## src/rtl/dram_ctrl_if.sv

```systemverilog
`default_nettype none
// ============================================================================
//  Module      : dram_ctrl_if
//  Description : Bundle between the MEM-stage data port, the data-memory
//                controller and the external asynchronous SRAM.
//                master = MEM stage plus SRAM environment, slave = controller.
//  Revision    : 1.0 - initial release
// ============================================================================
interface dram_ctrl_if #(
    parameter int SRAM_AW = 20
);
    // MEM-stage request side
    logic [31:0]        mem_dram_o_addr;
    logic [31:0]        mem_dram_o_data;
    logic               dram_en_n;
    logic               dram_we_n;
    logic               dram_re_n;
    logic [3:0]         mem_sel;
    logic [31:0]        dram_o_data;
    logic               dram_stall;

    // SRAM side
    logic [SRAM_AW-1:0] sram_addr;
    logic [31:0]        sram_dq_o;
    logic               sram_dq_oe;
    logic [31:0]        sram_dq_i;
    logic               sram_ce_n;
    logic               sram_oe_n;
    logic               sram_we_n;
    logic [3:0]         sram_be_n;

    modport master (
        output mem_dram_o_addr, mem_dram_o_data, dram_en_n, dram_we_n,
               dram_re_n, mem_sel, sram_dq_i,
        input  dram_o_data, dram_stall, sram_addr, sram_dq_o, sram_dq_oe,
               sram_ce_n, sram_oe_n, sram_we_n, sram_be_n
    );

    modport slave (
        input  mem_dram_o_addr, mem_dram_o_data, dram_en_n, dram_we_n,
               dram_re_n, mem_sel, sram_dq_i,
        output dram_o_data, dram_stall, sram_addr, sram_dq_o, sram_dq_oe,
               sram_ce_n, sram_oe_n, sram_we_n, sram_be_n
    );
endinterface
`default_nettype wire

```

## src/rtl/dram_ctrl.sv

```systemverilog
`default_nettype none
// ============================================================================
//  Module      : dram_ctrl
//  Description : Data-memory responder for the MEM stage. Runs one registered
//                multi-cycle access on an asynchronous 32-bit SRAM per request
//                and stalls the pipeline until the access completes.
//  Revision    : 1.0 - initial release
// ============================================================================
module dram_ctrl #(
    parameter int SRAM_AW     = 20,
    parameter int WAIT_CYCLES = 1
) (
    input  wire logic     clk,
    input  wire logic     rst_n,
    dram_ctrl_if.slave    bus
);

    localparam int                 c_CNT_W    = $clog2(WAIT_CYCLES + 1);
    localparam logic [c_CNT_W-1:0] c_CNT_LAST = c_CNT_W'(WAIT_CYCLES - 1);

    typedef enum logic [2:0] {
        S_IDLE     = 3'd0,
        S_RD       = 3'd1,
        S_WR_SETUP = 3'd2,
        S_WR_PULSE = 3'd3,
        S_WR_HOLD  = 3'd4,
        S_DONE     = 3'd5
    } state_t;

    state_t               r_state;
    state_t               w_state_nxt;
    logic [c_CNT_W-1:0]   r_cnt;

    // Request captured when leaving IDLE
    logic [SRAM_AW-1:0]   r_addr;
    logic [31:0]          r_data;
    logic [3:0]           r_sel;

    // Registered outputs
    logic [SRAM_AW-1:0]   r_sram_addr;
    logic [31:0]          r_sram_dq_o;
    logic                 r_sram_dq_oe;
    logic                 r_sram_ce_n;
    logic                 r_sram_oe_n;
    logic                 r_sram_we_n;
    logic [3:0]           r_sram_be_n;
    logic [31:0]          r_dram_o_data;

    logic                 w_wr_req;
    logic                 w_rd_req;
    logic                 w_req;
    logic                 w_cnt_done;
    logic [SRAM_AW-1:0]   w_addr_src;
    logic [31:0]          w_data_src;
    logic [3:0]           w_sel_src;
    logic                 w_unused;

    // Write wins when both strobes are low
    assign w_wr_req   = !bus.dram_en_n && !bus.dram_we_n;
    assign w_rd_req   = !bus.dram_en_n &&  bus.dram_we_n && !bus.dram_re_n;
    assign w_req      = w_wr_req || w_rd_req;
    assign w_cnt_done = (r_cnt == c_CNT_LAST);

    // In IDLE the SRAM outputs for the first access cycle must come straight
    // from the request, since the latches load on that same edge.
    assign w_addr_src = (r_state == S_IDLE) ? bus.mem_dram_o_addr[SRAM_AW+1:2] : r_addr;
    assign w_data_src = (r_state == S_IDLE) ? bus.mem_dram_o_data : r_data;
    assign w_sel_src  = (r_state == S_IDLE) ? bus.mem_sel : r_sel;

    // Byte-offset and out-of-range address bits are not used by a word SRAM
    assign w_unused = ^{bus.mem_dram_o_addr[31:SRAM_AW+2], bus.mem_dram_o_addr[1:0]};

    // Next-state decode
    always_comb begin
        w_state_nxt = r_state;
        case (r_state)
            S_IDLE: begin
                if (w_wr_req) begin
                    w_state_nxt = S_WR_SETUP;
                end else if (w_rd_req) begin
                    w_state_nxt = S_RD;
                end
            end
            S_RD:       if (w_cnt_done) w_state_nxt = S_DONE;
            S_WR_SETUP: w_state_nxt = S_WR_PULSE;
            S_WR_PULSE: if (w_cnt_done) w_state_nxt = S_WR_HOLD;
            S_WR_HOLD:  w_state_nxt = S_DONE;
            S_DONE:     w_state_nxt = S_IDLE;
            default:    w_state_nxt = S_IDLE;
        endcase
    end

    // State, wait counter, request latches and SRAM outputs keyed on next state
    always_ff @(posedge clk or negedge rst_n) begin
        if (!rst_n) begin
            r_state       <= S_IDLE;
            r_cnt         <= '0;
            r_addr        <= '0;
            r_data        <= '0;
            r_sel         <= 4'hF;
            r_sram_addr   <= '0;
            r_sram_dq_o   <= '0;
            r_sram_dq_oe  <= 1'b0;
            r_sram_ce_n   <= 1'b1;
            r_sram_oe_n   <= 1'b1;
            r_sram_we_n   <= 1'b1;
            r_sram_be_n   <= 4'hF;
            r_dram_o_data <= '0;
        end else begin
            r_state <= w_state_nxt;

            if ((w_state_nxt == S_RD && r_state != S_RD) ||
                (w_state_nxt == S_WR_PULSE && r_state != S_WR_PULSE)) begin
                r_cnt <= '0;
            end else if (r_state == S_RD || r_state == S_WR_PULSE) begin
                r_cnt <= r_cnt + 1'b1;
            end

            if (r_state == S_IDLE && w_req) begin
                r_addr <= bus.mem_dram_o_addr[SRAM_AW+1:2];
                r_data <= bus.mem_dram_o_data;
                r_sel  <= bus.mem_sel;
            end

            // Load data is captured on the edge that leaves RD
            if (r_state == S_RD && w_cnt_done) begin
                r_dram_o_data <= bus.sram_dq_i;
            end

            case (w_state_nxt)
                S_RD: begin
                    r_sram_addr  <= w_addr_src;
                    r_sram_ce_n  <= 1'b0;
                    r_sram_oe_n  <= 1'b0;
                    r_sram_we_n  <= 1'b1;
                    r_sram_be_n  <= 4'b0000;
                    r_sram_dq_oe <= 1'b0;
                end
                S_WR_SETUP, S_WR_HOLD, S_WR_PULSE: begin
                    r_sram_addr  <= w_addr_src;
                    r_sram_ce_n  <= 1'b0;
                    r_sram_oe_n  <= 1'b1;
                    r_sram_we_n  <= (w_state_nxt != S_WR_PULSE);
                    r_sram_be_n  <= w_sel_src;
                    r_sram_dq_oe <= 1'b1;
                    r_sram_dq_o  <= w_data_src;
                end
                S_DONE: begin
                    r_sram_addr  <= w_addr_src;
                    r_sram_ce_n  <= 1'b1;
                    r_sram_oe_n  <= 1'b1;
                    r_sram_we_n  <= 1'b1;
                    r_sram_be_n  <= 4'hF;
                    r_sram_dq_oe <= 1'b0;
                end
                default: begin
                    r_sram_ce_n  <= 1'b1;
                    r_sram_oe_n  <= 1'b1;
                    r_sram_we_n  <= 1'b1;
                    r_sram_be_n  <= 4'hF;
                    r_sram_dq_oe <= 1'b0;
                end
            endcase
        end
    end

    // Stall covers the accepting IDLE cycle through the last busy state
    assign bus.dram_stall = rst_n &&
                            ((r_state == S_IDLE) ? w_req : (r_state != S_DONE));

    assign bus.dram_o_data = r_dram_o_data;
    assign bus.sram_addr   = r_sram_addr;
    assign bus.sram_dq_o   = r_sram_dq_o;
    assign bus.sram_dq_oe  = r_sram_dq_oe;
    assign bus.sram_ce_n   = r_sram_ce_n;
    assign bus.sram_oe_n   = r_sram_oe_n;
    assign bus.sram_we_n   = r_sram_we_n;
    assign bus.sram_be_n   = r_sram_be_n;

endmodule
`default_nettype wire

```

## src/flat_wrapper.sv

```systemverilog
// flat-port wrapper written by rule: the top's interface ports become plain ports
module dram_ctrl_flat 
#(
    parameter int SRAM_AW     = 20,
    parameter int WAIT_CYCLES = 1
)
  (clk, rst_n, bus_mem_dram_o_addr, bus_mem_dram_o_data, bus_dram_en_n, bus_dram_we_n, bus_dram_re_n, bus_mem_sel, bus_sram_dq_i, bus_dram_o_data, bus_dram_stall, bus_sram_addr, bus_sram_dq_o, bus_sram_dq_oe, bus_sram_ce_n, bus_sram_oe_n, bus_sram_we_n, bus_sram_be_n);
  dram_ctrl_if #(.SRAM_AW(SRAM_AW)) bus_i ();
  input  wire logic clk;
  input  wire logic rst_n;
  input wire logic [$bits(bus_i.mem_dram_o_addr)-1:0] bus_mem_dram_o_addr;
  input wire logic [$bits(bus_i.mem_dram_o_data)-1:0] bus_mem_dram_o_data;
  input wire logic [$bits(bus_i.dram_en_n)-1:0] bus_dram_en_n;
  input wire logic [$bits(bus_i.dram_we_n)-1:0] bus_dram_we_n;
  input wire logic [$bits(bus_i.dram_re_n)-1:0] bus_dram_re_n;
  input wire logic [$bits(bus_i.mem_sel)-1:0] bus_mem_sel;
  input wire logic [$bits(bus_i.sram_dq_i)-1:0] bus_sram_dq_i;
  output wire logic [$bits(bus_i.dram_o_data)-1:0] bus_dram_o_data;
  output wire logic [$bits(bus_i.dram_stall)-1:0] bus_dram_stall;
  output wire logic [$bits(bus_i.sram_addr)-1:0] bus_sram_addr;
  output wire logic [$bits(bus_i.sram_dq_o)-1:0] bus_sram_dq_o;
  output wire logic [$bits(bus_i.sram_dq_oe)-1:0] bus_sram_dq_oe;
  output wire logic [$bits(bus_i.sram_ce_n)-1:0] bus_sram_ce_n;
  output wire logic [$bits(bus_i.sram_oe_n)-1:0] bus_sram_oe_n;
  output wire logic [$bits(bus_i.sram_we_n)-1:0] bus_sram_we_n;
  output wire logic [$bits(bus_i.sram_be_n)-1:0] bus_sram_be_n;
  assign bus_i.mem_dram_o_addr = bus_mem_dram_o_addr;
  assign bus_i.mem_dram_o_data = bus_mem_dram_o_data;
  assign bus_i.dram_en_n = bus_dram_en_n;
  assign bus_i.dram_we_n = bus_dram_we_n;
  assign bus_i.dram_re_n = bus_dram_re_n;
  assign bus_i.mem_sel = bus_mem_sel;
  assign bus_i.sram_dq_i = bus_sram_dq_i;
  assign bus_dram_o_data = bus_i.dram_o_data;
  assign bus_dram_stall = bus_i.dram_stall;
  assign bus_sram_addr = bus_i.sram_addr;
  assign bus_sram_dq_o = bus_i.sram_dq_o;
  assign bus_sram_dq_oe = bus_i.sram_dq_oe;
  assign bus_sram_ce_n = bus_i.sram_ce_n;
  assign bus_sram_oe_n = bus_i.sram_oe_n;
  assign bus_sram_we_n = bus_i.sram_we_n;
  assign bus_sram_be_n = bus_i.sram_be_n;
  dram_ctrl #(.SRAM_AW(SRAM_AW), .WAIT_CYCLES(WAIT_CYCLES)) u_core (.clk(clk), .rst_n(rst_n), .bus(bus_i));
endmodule
```

## config.mk

```make
export PLATFORM = asap7
export DESIGN_NAME = dram_ctrl_flat
export DESIGN_NICKNAME = d
export VERILOG_FILES = /design/src/rtl/dram_ctrl_if.sv /design/src/rtl/dram_ctrl.sv /design/src/flat_wrapper.sv
export SDC_FILE = /design/constraint.sdc
export NUM_CORES = 1
export LEC_CHECK = 0
export ABC_AREA = 1
export BUFFER_PORTS_ARGS = -buffer_cell BUFx2_ASAP7_75t_R
export CAP_MARGIN = 25
export CORE_MARGIN = 1
export CORE_UTILIZATION = 50
export CORNER = BC
export CTS_BUF_LIST = BUFx8_ASAP7_75t_R BUFx16f_ASAP7_75t_R
export DETAILED_ROUTE_END_ITERATION = 10
export PLACE_DENSITY = 0.79
export SETUP_SLACK_MARGIN = 2.0
export SLEW_MARGIN = 0
export SYNTH_ARGS = -nofsm -noshare
export SYNTH_HDL_FRONTEND = slang
export SYNTH_SLANG_ARGS = --single-unit
```

## constraint.sdc

```tcl
# times in ps, capacitances in fF
create_clock -name clk -period 190 [get_ports clk]
set_input_delay 19 -clock clk [delete_from_list [all_inputs] [get_ports clk]]
set_output_delay 19 -clock clk [all_outputs]
set_load 1 [all_outputs]
```

==> results of run 1 <==
## worst paths after layout
path	startpoint	end	slack, ps	cells past startpoint
min in group asynchronous	rst_n	u_core.r_addr[0]	4	4
max	u_core.r_state[1]	u_core.bus.sram_dq_o[9]	-23	9
min reg2reg	u_core.r_data[14]	u_core.bus.sram_dq_o[14]	47	2
max reg2reg	u_core.r_state[1]	u_core.bus.sram_dq_o[9]	-23	9
min	bus_mem_dram_o_data[28]	u_core.r_data[28]	3	4
max in group asynchronous	rst_n	u_core.bus.sram_be_n[3]	122	4
## power breakdown
part	switching, W	total, W	internal (W)
combinational	0.00239	0.00455	0.00217
sequential	0.000298	0.00241	0.00211
clock	0.000599	0.00145	0.000853
## cell usage in the layout (no fill, tap or decap), types with 27 or more instances in the layout
master / synthesis / layout
INVx1: 103 / 102
BUFx2: 38 / 419
AND3x1: 33 / 33
NOR2x1: 97 / 96
AO21x1: 128 / 128
BUFx6f: 8 / 38
OAI21x1: 55 / 55
TIEHIx1: 1 / 152
BUFx3: 2 / 27
DFFASRHQNx1: 152 / 152
NAND2x1: 79 / 76
## through the flow
| stage | hold slack, ps | setup slack (ps) |
|---|---|---|
| CTS | 0.00205 | -22.5 |
| floorplan | -6.79 | -0.642 |
| finish | 2.90 | -23.0 |
| detailed placement | 23.4 | -6.83 |
| global placement | 22.8 | -5.24 |
| global route | 0.481 | -29.1 |
## worst register-to-register path: cells and delay by family (launching register included)
family | cells | stage delay [ps]
buffers and inverters | 4 | 79
AND/OR/NAND/NOR | 3 | 48
flip-flops | 1 | 46
AO/OA/AOI/OAI | 2 | 24
## registers in the layout, summed over array words and instances, names as in the netlist, 3 cells and up
| signal | cells |
|---|---|
| u_core.r_state | 3 |
| u_core.r_sel | 4 |
| u_core.bus.sram_be_n | 4 |
| u_core.r_data | 32 |
| u_core.r_addr | 20 |
| u_core.bus.sram_dq_o | 32 |
| u_core.bus.sram_addr | 20 |
| u_core.bus.dram_o_data | 32 |
## routing by layer
layer	track usage	share of wire	vias to the layer above
M1	-	-	3482
M2	0.240	0.34	4954
M3	0.234	0.52	675
M4	0.0258	0.10	125
M5	0.0377	0.042	0
M6	0	0	0
M7	0	0	-
## what timing repair did
action	CTS	global route
gates cloned	3	7
resized for setup	15	16
hold endpoints to repair	225	3
setup buffers	9	5
hold buffers	231	3
pin swaps	2	2
setup endpoints to repair	54	118
## cell families after synthesis
kind of cell           Yosys count
DFF                            152
AOI/OAI and AO/OA              212
other                            1
buffers and inverters          156
and+or+nand+nor                238
## cell type report
cell class,instances,area [um^2],area share
Tap cell,108,3.15,0.0191
Clock inverter,15,2.43,0.0148
Multi-Input combinational cell,450,43.8,0.266
Sequential cell,152,57.6,0.350
Inverter,105,4.68,0.0285
Timing Repair Buffer,496,40.8,0.248
Tie cell,152,6.65,0.0404
Clock buffer,17,5.31,0.0323
==> Flow_metrics.wiki, run 1 <==
{| class="wikitable"
! Metric !! Value
|-
| RD Place Congestion || 0.531
|-
| Total iterations of the first detailed-routing run || 4
|-
| Rel. slew slack || 0.714
|-
| Count of endpoints failing hold in the final timing report || 0
|-
| TritonCTS Sinks || 152
|-
| Fin. max-slew vios || 0
|-
| Finish-stage setup viols || 81
|-
| Post-synthesis cell area || 110 um^2
|-
| Class of the most critical hold timing path || input port to flip-flop
|-
| Routed length on M4 || 267 um
|-
| VDD IR max || 17200 uV
|-
| Maximum cell stage delay along the critical path || 46 ps
|-
| CTS root buffer || BUFx8
|-
| Setup TNS after final layout || -891 ps
|-
| Share of synthesized cell area in full adder, half adder and majority cells || 0
|-
| Number of fill cells in the layout || 947
|-
| Xor/xnor share of the synthesized area || 0
|-
| Vias in the first global route || 8614
|-
| Max-capacitance violation count || 0
|-
| Leakage component of the power || 83.2 nW
|-
| Setup crit end kind || flip-flop
|-
| Cells along the critical path || BUFx3 -> NAND3x2 -> BUFx3 -> OAI21x1 -> NOR2x2 -> BUFx6f -> BUFx6f -> NAND2x1 -> OAI21x1
|-
| Wire length of the first global-routing pass || 4.09 mm
|-
| Top Family by Delay on Critical Path || buffers and inverters
|-
| Min cycle time layout || 213 ps
|-
| Achievable Freq || 4.69 GHz
|-
| Top cells by area in the synthesized netlist || DFFASRHQNx1 52%, AO21x1 10%, NOR2x1 7.7%
|-
| Via count normalized by instance count || 6.18
|-
| Compound-cell area share of the yosys netlist || 0.188
|-
| Gr usage total || 0.110
|-
| Count of standard-cell rows || 54
|-
| Via total after detailed routing || 9236
|-
| Drt initial violations || 219
|-
| Total routed wirelength || 2.62 mm
|-
| Total placed instance area || 136 um^2
|-
| Data required time of the worst path || 232 ps
|-
| Antenna Cells || 0
|-
| Reg clk slew, reported paths || 10 ps
|-
| Final Cell Area || 164 um^2
|-
| Area Overhead vs Synth || 49.1%
|-
| Post-Synthesis Mean Instance Area || 0.145 um^2
|-
| Max H-tree Level || 4
|-
| Post-synth ARST share || 1.00
|-
| Initial cell density of the core || 0.511
|-
| Finished Core Util || 0.762
|-
| Final period utilization || 1.12
|-
| Worst endpoint data arrival time || 255 ps
|-
| Failing checks || negative setup slack
|-
| Remaining number of nets flagged by the antenna check after routing || 0
|-
| Highest-delay cell along the critical path || DFFASRHQNx1
|-
| Number of buffers on the longest clock path || 2
|-
| Sum of internal, switching and leakage power || 0.00842 W
|-
| Number of buffers created by CTS || 17
|-
| # IOs || 198
|-
| Post-synthesis share of cell area spent on and, or, nand and nor gates || 0.207
|-
| Drt wl/cell || 1.75 um
|-
| Source-to-sink clock delay at the later pin of the worst-skew pair || 59 ps
|-
| Placed Cells incl. Taps || 1206
|-
| Layout net count || 1479
|-
| Fraction of final layout cells with drive strength greater than 1 || 0.406
|-
| Worst-path maximum fanout || 6
|-
| M3 routed wirelength || 1.36 mm
|-
| Post-layout instance count excluding filler cells || 1495
|-
| Wire length on M2 || 877 um
|-
| Height of the die || 16.9 um
|-
| Most used standard cell by instance count after synthesis || DFFASRHQNx1
|-
| # port buffers || 185
|-
| Proportion of synthesized chip area in sequential cells || 0.522
|-
| Number of storage elements in the synthesis netlist || 152
|-
| Library cell occupying the most area in the post-synthesis netlist || DFFASRHQNx1
|-
| Core Box Area || 216 um^2
|-
| Worst setup margin || -23.0 ps
|-
| DR DRC count || 0
|-
| Transition at the pin with the smallest max-transition slack || 91.6 ps
|-
| Combinational family with the most area after synthesis || simple AND/OR/NAND/NOR gates
|-
| Buffering stage count on the worst path with inverters included || 4
|-
| CTS tree || built
|-
| Detailed placer's ending HPWL || 1.61 mm
|-
| Power density relative to cell area || 51200 mW/mm^2
|-
| Clock skew || 4.23 ps
|-
| Die Outline Area || 284 um^2
|-
| Status || finished, violations left
|-
| Element type at the critical path start || flip-flop
|-
| Pin count of the biggest net entering global routing || 66
|-
| Count of warnings emitted by yosys || 1
|-
| Synth top area share || 0.522
|-
| Unrepaired setup endpoints after global routing || true
|-
| Total gr overflow || 0
|-
| Library cells used by synthesis || 23
|-
| Setup CP Type || flip-flop to flip-flop
|-
| Most frequent cells after synthesis || 152 x DFFASRHQNx1, 128 x AO21x1, 103 x INVx1
|-
| Number of cells produced by synthesis || 759
|-
| Synth Flop Type || DFFASRHQNx1
|-
| Die boundary width || 16.9 um
|}
Note: power is estimated with default switching activity, not from simulation.
==> inputs of run 2 (changes only) <==
Settings changed: TNS_END_PERCENT from default to 50.
==> run 2 against run 1 <==
  * The run still ends with negative setup slack unresolved
  * First-iteration DRC count decreased by 11%
  * Combinational power up 13%
  * Setup slack got worse by 12 ps
  * Largest cell class unchanged
==> Flow_metrics.wiki, run 2 (synthesis gave the netlist of run 1 again) <==
{| class="wikitable"
! Metric !! Value
|-
| Status || finished, violations left
|-
| Failing checks || negative setup slack
|-
| Final period utilization || 1.18 (+0.0635)
|-
| CP dominant cell by count || BUFx6f
|-
| Die boundary width || 16.9 um (unchanged)
|-
| VDD IR max || 21000 uV (+22%)
|-
| Final Cell Area || 168 um^2 (+2.0%)
|-
| Commonest non-fill, non-tap cell in the layout || BUFx2
|-
| Max H-tree Level || 4 (unchanged)
|-
| Wire length of the first global-routing pass || 4.10 mm (+0.37%)
|-
| Class of the most critical hold timing path || input port to flip-flop
|-
| Number of buffers created by CTS || 17 (unchanged)
|-
| Part of the power in the clock network || 0.160 (-0.013)
|-
| Worst-path maximum fanout || 3 (-3)
|-
| Commonest cells after routing, fill and taps aside || 413 x BUFx2, 152 x DFFASRHQNx1, 152 x TIEHIx1
|-
| Leakage component of the power || 88.6 nW (+6.5%)
|-
| Grt peak-use layer || M3
|-
| Clock skew || 4.55 ps (+0.323 ps)
|-
| Source-to-sink clock delay at the later pin of the worst-skew pair || 59 ps (about the same)
|-
| Total routed wirelength || 2.67 mm (+2.1%)
|-
| TritonCTS Sinks || 152 (unchanged)
|-
| Layout net count || 1492 (+0.88%)
|-
| Pin count of the biggest net entering global routing || 53 (-20%)
|-
| Min cycle time layout || 225 ps (+12.1 ps)
|-
| Power density relative to cell area || 53800 mW/mm^2 (+5.1%)
|-
| Number of buffers on the longest clock path || 2 (unchanged)
|-
| Sum of internal, switching and leakage power || 0.00902 W (+7.2%)
|-
| Total gr overflow || 0 (unchanged)
|-
| Achievable Freq || 4.44 GHz (-5.4%)
|-
| Routing usage on M3 || 0.240 (+0.00615)
|-
| Via total after detailed routing || 9334 (+1.1%)
|-
| Setup crit end kind || primary output
|-
| Fin. max-slew vios || 0 (unchanged)
|-
| Vias in the first global route || 8725 (+1.3%)
|-
| Worst setup margin || -35.1 ps (-12.1 ps)
|-
| Gr usage total || 0.110 (-0.000487)
|-
| Antenna Cells || 0 (unchanged)
|-
| Unrepaired setup endpoints after global routing || true
|-
| RD Place Congestion || 0.523 (-1.5%)
|-
| Power share of the combinational group || 0.572 (+0.031)
|-
| # port buffers || 185 (unchanged)
|-
| M2 demand-to-capacity share in global routing || 0.238 (-0.00234)
|-
| Fraction of final layout cells with drive strength greater than 1 || 0.424 (+0.0184)
|-
| Count of endpoints failing hold in the final timing report || 0 (unchanged)
|-
| Via count normalized by instance count || 6.19 (+0.19%)
|-
| Sequential share of power || 0.267 (-0.020)
|-
| Worst-case hold slack || 1.70 ps (-1.20 ps)
|-
| Finish-stage setup viols || 69 (-15%)
|-
| P_sw || 0.00348 W (+5.9%)
|-
| Data required time of the worst path || 171 ps (-61 ps)
|-
| Cells along the critical path || BUFx6f -> BUFx6f -> INVx4 -> BUFx6f -> AO21x1 -> AO21x1 -> OA21x2 -> BUFx3
|-
| CTS tree || built
|-
| Max-capacitance violation count || 0 (unchanged)
|-
| Count of standard-cell rows || 54 (unchanged)
|-
| Drt initial violations || 196 (-11%)
|-
| Initial cell density of the core || 0.511 (unchanged)
|-
| Area Overhead vs Synth || 52.1%
|-
| Transition at the pin with the smallest max-transition slack || 98.3 ps (+6.74 ps)
|-
| Setup CP Type || flip-flop to primary output
|-
| Maximum cell stage delay along the critical path || 42 ps (-4 ps)
|-
| GRT M4 Usage || 0.0223 (-0.00346)
|-
| Remaining number of nets flagged by the antenna check after routing || 0 (unchanged)
|-
| Total placed instance area || 137 um^2 (+0.51%)
|-
| CTS root buffer || BUFx8
|-
| Sw Share || 0.385 (-0.00462)
|-
| Total iterations of the first detailed-routing run || 4 (unchanged)
|-
| Highest-delay cell along the critical path || DFFASRHQNx1
|-
| # IOs || 198 (unchanged)
|-
| Core Box Area || 216 um^2 (unchanged)
|-
| Detailed placer's ending HPWL || 1.61 mm (about the same)
|-
| Die Outline Area || 284 um^2 (unchanged)
|-
| Drt wl/cell || 1.77 um (+1.3%)
|-
| Height of the die || 16.9 um (unchanged)
|-
| Finished Core Util || 0.778 (+0.0153)
|-
| Internal power || 0.00555 W (+8.0%)
|-
| Reg clk slew, reported paths || 10 ps (about the same)
|-
| DR DRC count || 0 (unchanged)
|-
| Rel. slew slack || 0.693 (-0.0211)
|-
| Post-Place Worst Slack || -7.96 ps (-1.13 ps)
|-
| Element type at the critical path start || flip-flop
|-
| Worst endpoint data arrival time || 206 ps (-49 ps)
|}
==> run 2: changes by cell type in the layout (fill, tap and decap cells not counted), moves of 5 or more <==
cell     before  now
NAND3x1      20   12
NAND3x2       1    9
NOR2x2        4   10
BUFx2       419  413
BUFx12f       7   12
BUFx3        27   35
BUFx6f       38   48
NOR2x1       96   90
==> run 2: power by group through the flow <==
stage / clock network [W] / registers, W / logic (W)
final: 0.00145 / 0.00241 / 0.00516
after global routing: 0.00149 / 0.00244 / 0.00537
after CTS: 0.00145 / 0.00241 / 0.00474
after detailed placement: 0 / 0.00244 / 0.00416
after global placement: 0 / 0.00242 / 0.00413
after floorplan: 0 / 0.00240 / 0.00328
==> run 2: final cells by class <==
class | instances | area, um^2
Clock inverter | 14 | 1.40
Sequential cell | 152 | 57.6
Multi-Input combinational cell | 450 | 45.3
Fill cell | 893 | 48.0
Tie cell | 152 | 6.65
Tap cell | 108 | 3.15
Inverter | 105 | 4.71
Clock buffer | 18 | 5.48
Timing Repair Buffer | 509 | 43.4
==> run 2: routing by layer <==
layer / wire (um) / part of all wire
M3: 1430 / 0.53
M5: 98 / 0.037
M6: 0 / 0
M2: 860 / 0.32
M7: 0 / 0
M4: 287 / 0.11
==> run 2: metrics by stage <==
step                      instances  setup TNS [ps]
after global routing           1508           -1148
after CTS                      1488            -250
final                          1508            -728
after global placement         1216           -38.6
after floorplan                 910           -19.1
after detailed placement       1216           -83.4
==> run 2: timing repair <==
| action | 4_1_cts | 5_1_grt |
|---|---|---|
| cloned | 7 | 7 |
| endpoints found under the setup margin | 53 | 96 |
| hold endpoints to repair | 268 | 4 |
| setup buffers | 8 | 9 |
| resized for setup | 36 | 60 |
| hold buffers | 225 | 4 |
| pin swaps | 2 | 34 |
==> run 2: path summary, 6_finish.rpt <==
| kind | cells after the start | to | startpoint | slack [ps] |
|---|---|---|---|---|
| worst max-delay path | 8 | bus_dram_stall | u_core.r_state[1] | -35 |
| worst min-delay path | 5 | u_core.bus.sram_be_n[1] | bus_mem_sel[1] | 2 |
| worst max register to register | 11 | u_core.bus.sram_addr[7] | u_core.r_state[1] | -29 |
| worst min register to register | 2 | u_core.bus.dram_o_data[25] | u_core.bus.dram_o_data[25] | 48 |
| max in group asynchronous | 5 | u_core.bus.sram_dq_o[3] | rst_n | 107 |
| min in group asynchronous | 4 | u_core.bus.sram_dq_o[29] | rst_n | 4 |
==> run 2: critical path: cells and delay by family, from the launching register on <==
kind,cells,cell delay (ps)
buf+inv,5,57
flops,1,42
compound gates,3,48
==> inputs of run 3 (changes only) <==
Settings changed: ABC_AREA 1 to default, CORE_UTILIZATION 50 to 49, PLACE_DENSITY 0.79 to 0.78.
==> run 3 against run 2 <==
  * The flow still finishes with violations (negative setup slack)
  * Register-to-register slack gained 14 ps
  * Flip-flop and latch count is the same
  * Fmax grew 7.1%
==> Flow_metrics.wiki, run 3 <==
{| class="wikitable"
! Metric !! Value
|-
| Reg2reg setup slack || -14 ps (+14 ps)
|-
| Worst-path maximum fanout || 5 (+2)
|-
| Synth Flop Type || DFFASRHQNx1
|-
| Failing checks || negative setup slack
|-
| Wire length of the first global-routing pass || 3.97 mm (-3.3%)
|-
| Max-capacitance violation count || 0 (unchanged)
|-
| Finished Core Util || 0.755 (-0.0228)
|-
| Height of the die || 16.6 um (-1.6%)
|-
| Post-Synthesis Mean Instance Area || 0.149 um^2 (+2.5%)
|-
| Data required time of the worst path || 171 ps (about the same)
|-
| Area Overhead vs Synth || 50.7%
|-
| Achievable Freq || 4.76 GHz (+7.1%)
|-
| Leakage component of the power || 80.9 nW (-8.8%)
|-
| Number of cells produced by synthesis || 699 (-7.9%)
|-
| Count of standard-cell rows || 53 (-1.9%)
|-
| Most used standard cell by instance count after synthesis || DFFASRHQNx1
|-
| Library cells used by synthesis || 28 (+22%)
|-
| Drt wl/cell || 1.83 um (+3.1%)
|-
| Gr usage total || 0.110 (+0.000451)
|-
| Clock skew || 5.02 ps (+0.461 ps)
|-
| Via count normalized by instance count || 6.23 (+0.59%)
|-
| End of the worst register-to-register path || u_core.bus.sram_addr[1]
|-
| Proportion of synthesized chip area in sequential cells || 0.553 (+0.0309)
|-
| Highest-delay cell along the critical path || DFFASRHQNx1
|-
| # port buffers || 185 (unchanged)
|-
| Synth top area share || 0.553 (+0.0309)
|-
| Register-to-Register Path Depth || 7 (-4)
|-
| Layout net count || 1401 (-6.1%)
|-
| Library cell occupying the most area in the post-synthesis netlist || DFFASRHQNx1
|-
| Total routed wirelength || 2.58 mm (-3.3%)
|-
| Die Outline Area || 275 um^2 (-3.2%)
|-
| Setup crit end kind || primary output
|-
| Rel. slew slack || 0.637 (-0.0560)
|-
| # IOs || 198 (unchanged)
|-
| Vias in the first global route || 8210 (-5.9%)
|-
| Setup TNS after final layout || -297 ps (+432 ps)
|-
| Min cycle time layout || 210 ps (-14.9 ps)
|-
| Setup CP Type || flip-flop to primary output
|-
| Count of endpoints failing hold in the final timing report || 0 (unchanged)
|-
| Unrepaired setup endpoints after global routing || true
|-
| Commonest cells after routing, fill and taps aside || 422 x BUFx2, 152 x DFFASRHQNx1, 152 x TIEHIx1
|-
| RD Place Congestion || 0.554 (+5.9%)
|-
| Total iterations of the first detailed-routing run || 4 (unchanged)
|-
| DR DRC count || 0 (unchanged)
|-
| TritonCTS Sinks || 152 (unchanged)
|-
| Reg clk slew, reported paths || 10 ps (about the same)
|-
| Transition at the pin with the smallest max-transition slack || 116 ps (+17.9 ps)
|-
| Status || finished, violations left
|-
| Number of buffers created by CTS || 17 (unchanged)
|-
| Element type at the critical path start || flip-flop
|-
| Count of warnings emitted by yosys || 1 (unchanged)
|-
| Post-synth ARST share || 1.00 (unchanged)
|-
| Finish-stage setup viols || 40 (-42%)
|-
| Drt initial violations || 175 (-11%)
|-
| Sum of internal, switching and leakage power || 0.00812 W (-10%)
|-
| Number of storage elements in the synthesis netlist || 152 (unchanged)
|-
| Fraction of final layout cells with drive strength greater than 1 || 0.461 (+0.0371)
|-
| Source-to-sink clock delay at the later pin of the worst-skew pair || 59 ps (about the same)
|-
| Maximum cell stage delay along the critical path || 45 ps (+3 ps)
|-
| Worst endpoint data arrival time || 191 ps (-15 ps)
|-
| VDD IR max || 15700 uV (-25%)
|-
| CTS root buffer || BUFx8
|-
| Power density relative to cell area || 51800 mW/mm^2 (-3.8%)
|-
| Worst setup margin || -20.3 ps (+14.9 ps)
|-
| End of the worst hold path || u_core.r_data[17]
|-
| Fin. max-slew vios || 0 (unchanged)
|-
| Class of the most critical hold timing path || input port to flip-flop
|-
| Core Box Area || 208 um^2 (-3.6%)
|-
| Remaining number of nets flagged by the antenna check after routing || 0 (unchanged)
|-
| Beginning of the worst register-to-register path || u_core.r_state[1]
|-
| Max H-tree Level || 4 (unchanged)
|-
| Hold Path Depth || 4 (-1)
|-
| CTS tree || built
|-
| Most frequent cells after synthesis || 152 x DFFASRHQNx1, 115 x AO21x1, 101 x INVx1
|-
| Top Family by Delay on Critical Path || flip-flops
|-
| Worst-case hold slack || 1.16 ps (-0.540 ps)
|-
| Post-synthesis cell area || 104 um^2 (-5.6%)
|-
| Detailed placer's ending HPWL || 1.47 mm (-8.4%)
|-
| Antenna Cells || 0 (unchanged)
|-
| Cells along the critical path || BUFx6f -> AND2x4 -> AND4x2 -> OA21x2 -> BUFx3
|-
| Commonest non-fill, non-tap cell in the layout || BUFx2
|-
| Number of buffers on the longest clock path || 2 (unchanged)
|-
| Via total after detailed routing || 8810 (-5.6%)
|-
| Final period utilization || 1.11 (-0.0782)
|-
| Start point of the critical path || u_core.r_state[0]
|-
| Startpoint of the worst hold path || bus_mem_dram_o_data[17]
|-
| Pin count of the biggest net entering global routing || 58 (+9.4%)
|-
| Total gr overflow || 0 (unchanged)
|-
| Top cells by area in the synthesized netlist || DFFASRHQNx1 55%, AO21x1 9.7%, NOR2x1 7.0%
|-
| Post-Place Worst Slack || 3.62 ps (+11.6 ps)
|-
| Buffering stage count on the worst path with inverters included || 2 (-3)
|-
| Initial cell density of the core || 0.501 (-0.0103)
|-
| Die boundary width || 16.6 um (-1.6%)
|}
[run 3: cell type report]
class                           count  area (um^2)
Sequential cell                   152         57.6
Clock buffer                       20         5.83
Inverter                          102         4.48
Clock inverter                     12        0.919
Tap cell                          106         3.09
Multi-Input combinational cell    394         38.8
Tie cell                          152         6.65
Fill cell                         942         50.9
Timing Repair Buffer              477         39.5
[run 3: logic make-up after synthesis]
group	synth area share
XOR/XNOR	0.00154
AO/OA/AOI/OAI	0.205
AND/OR/NAND/NOR	0.152
buffers and inverters	0.0879
other	0.000420
flip-flops	0.553
[run 3: per-layer routing]
layer / global-route usage / wire length (um) / share of wire / up-vias
M1: - / - / - / 3285
M2: 0.237 / 828 / 0.32 / 4680
M3: 0.225 / 1300 / 0.50 / 733
M4: 0.0433 / 348 / 0.13 / 112
M5: 0.0348 / 101 / 0.039 / 0
M6: 0 / 0 / 0 / 0
M7: 0 / 0 / 0 / -
[run 3: power breakdown]
group          internal [W]  switching (W)
sequential          0.00216       0.000442
combinational       0.00220        0.00186
clock              0.000902       0.000554
[run 3: what timing repair did]
item                                    4_1_cts  5_1_grt
pin swaps                                    29       16
resized for setup                            33       37
hold buffers                                228       11
endpoints found under the setup margin       97      121
setup buffers                                11        7
cloned                                        4        7
endpoints found under the hold margin       286       11
[run 3: worst max path at each step]
| stage | to | cells past startpoint | slack (ps) |
|---|---|---|---|
| 6_report | bus_dram_stall | 5 | -20 |
| 5_1_grt | bus_dram_stall | 5 | -25 |
| 4_1_cts | bus_dram_stall | 5 | -25 |
| 3_5_place_dp | u_core.r_data[7] | 5 | 4 |
| 3_3_place_gp | u_core.r_data[7] | 5 | 5 |
| 2_1_floorplan | bus_dram_stall | 7 | 4 |
[run 3: worst register-to-register path, stage delays in order, from the launching register on]
cell and delay, ps:
DFFASRHQNx1 50, BUFx3 19, AND3x4 22, OA21x2 15
AO31x2 23, BUFx6f 25, NAND2x2 17, OA21x2 17
[run 3: per-stage QoR]
| step | instances | instance area [um^2] |
|---|---|---|
| final | 1415 | 157 |
| after global routing | 1415 | 157 |
| after CTS | 1393 | 152 |
| after detailed placement | 1119 | 126 |
| after global placement | 1119 | 126 |
| after floorplan | 850 | 111 |
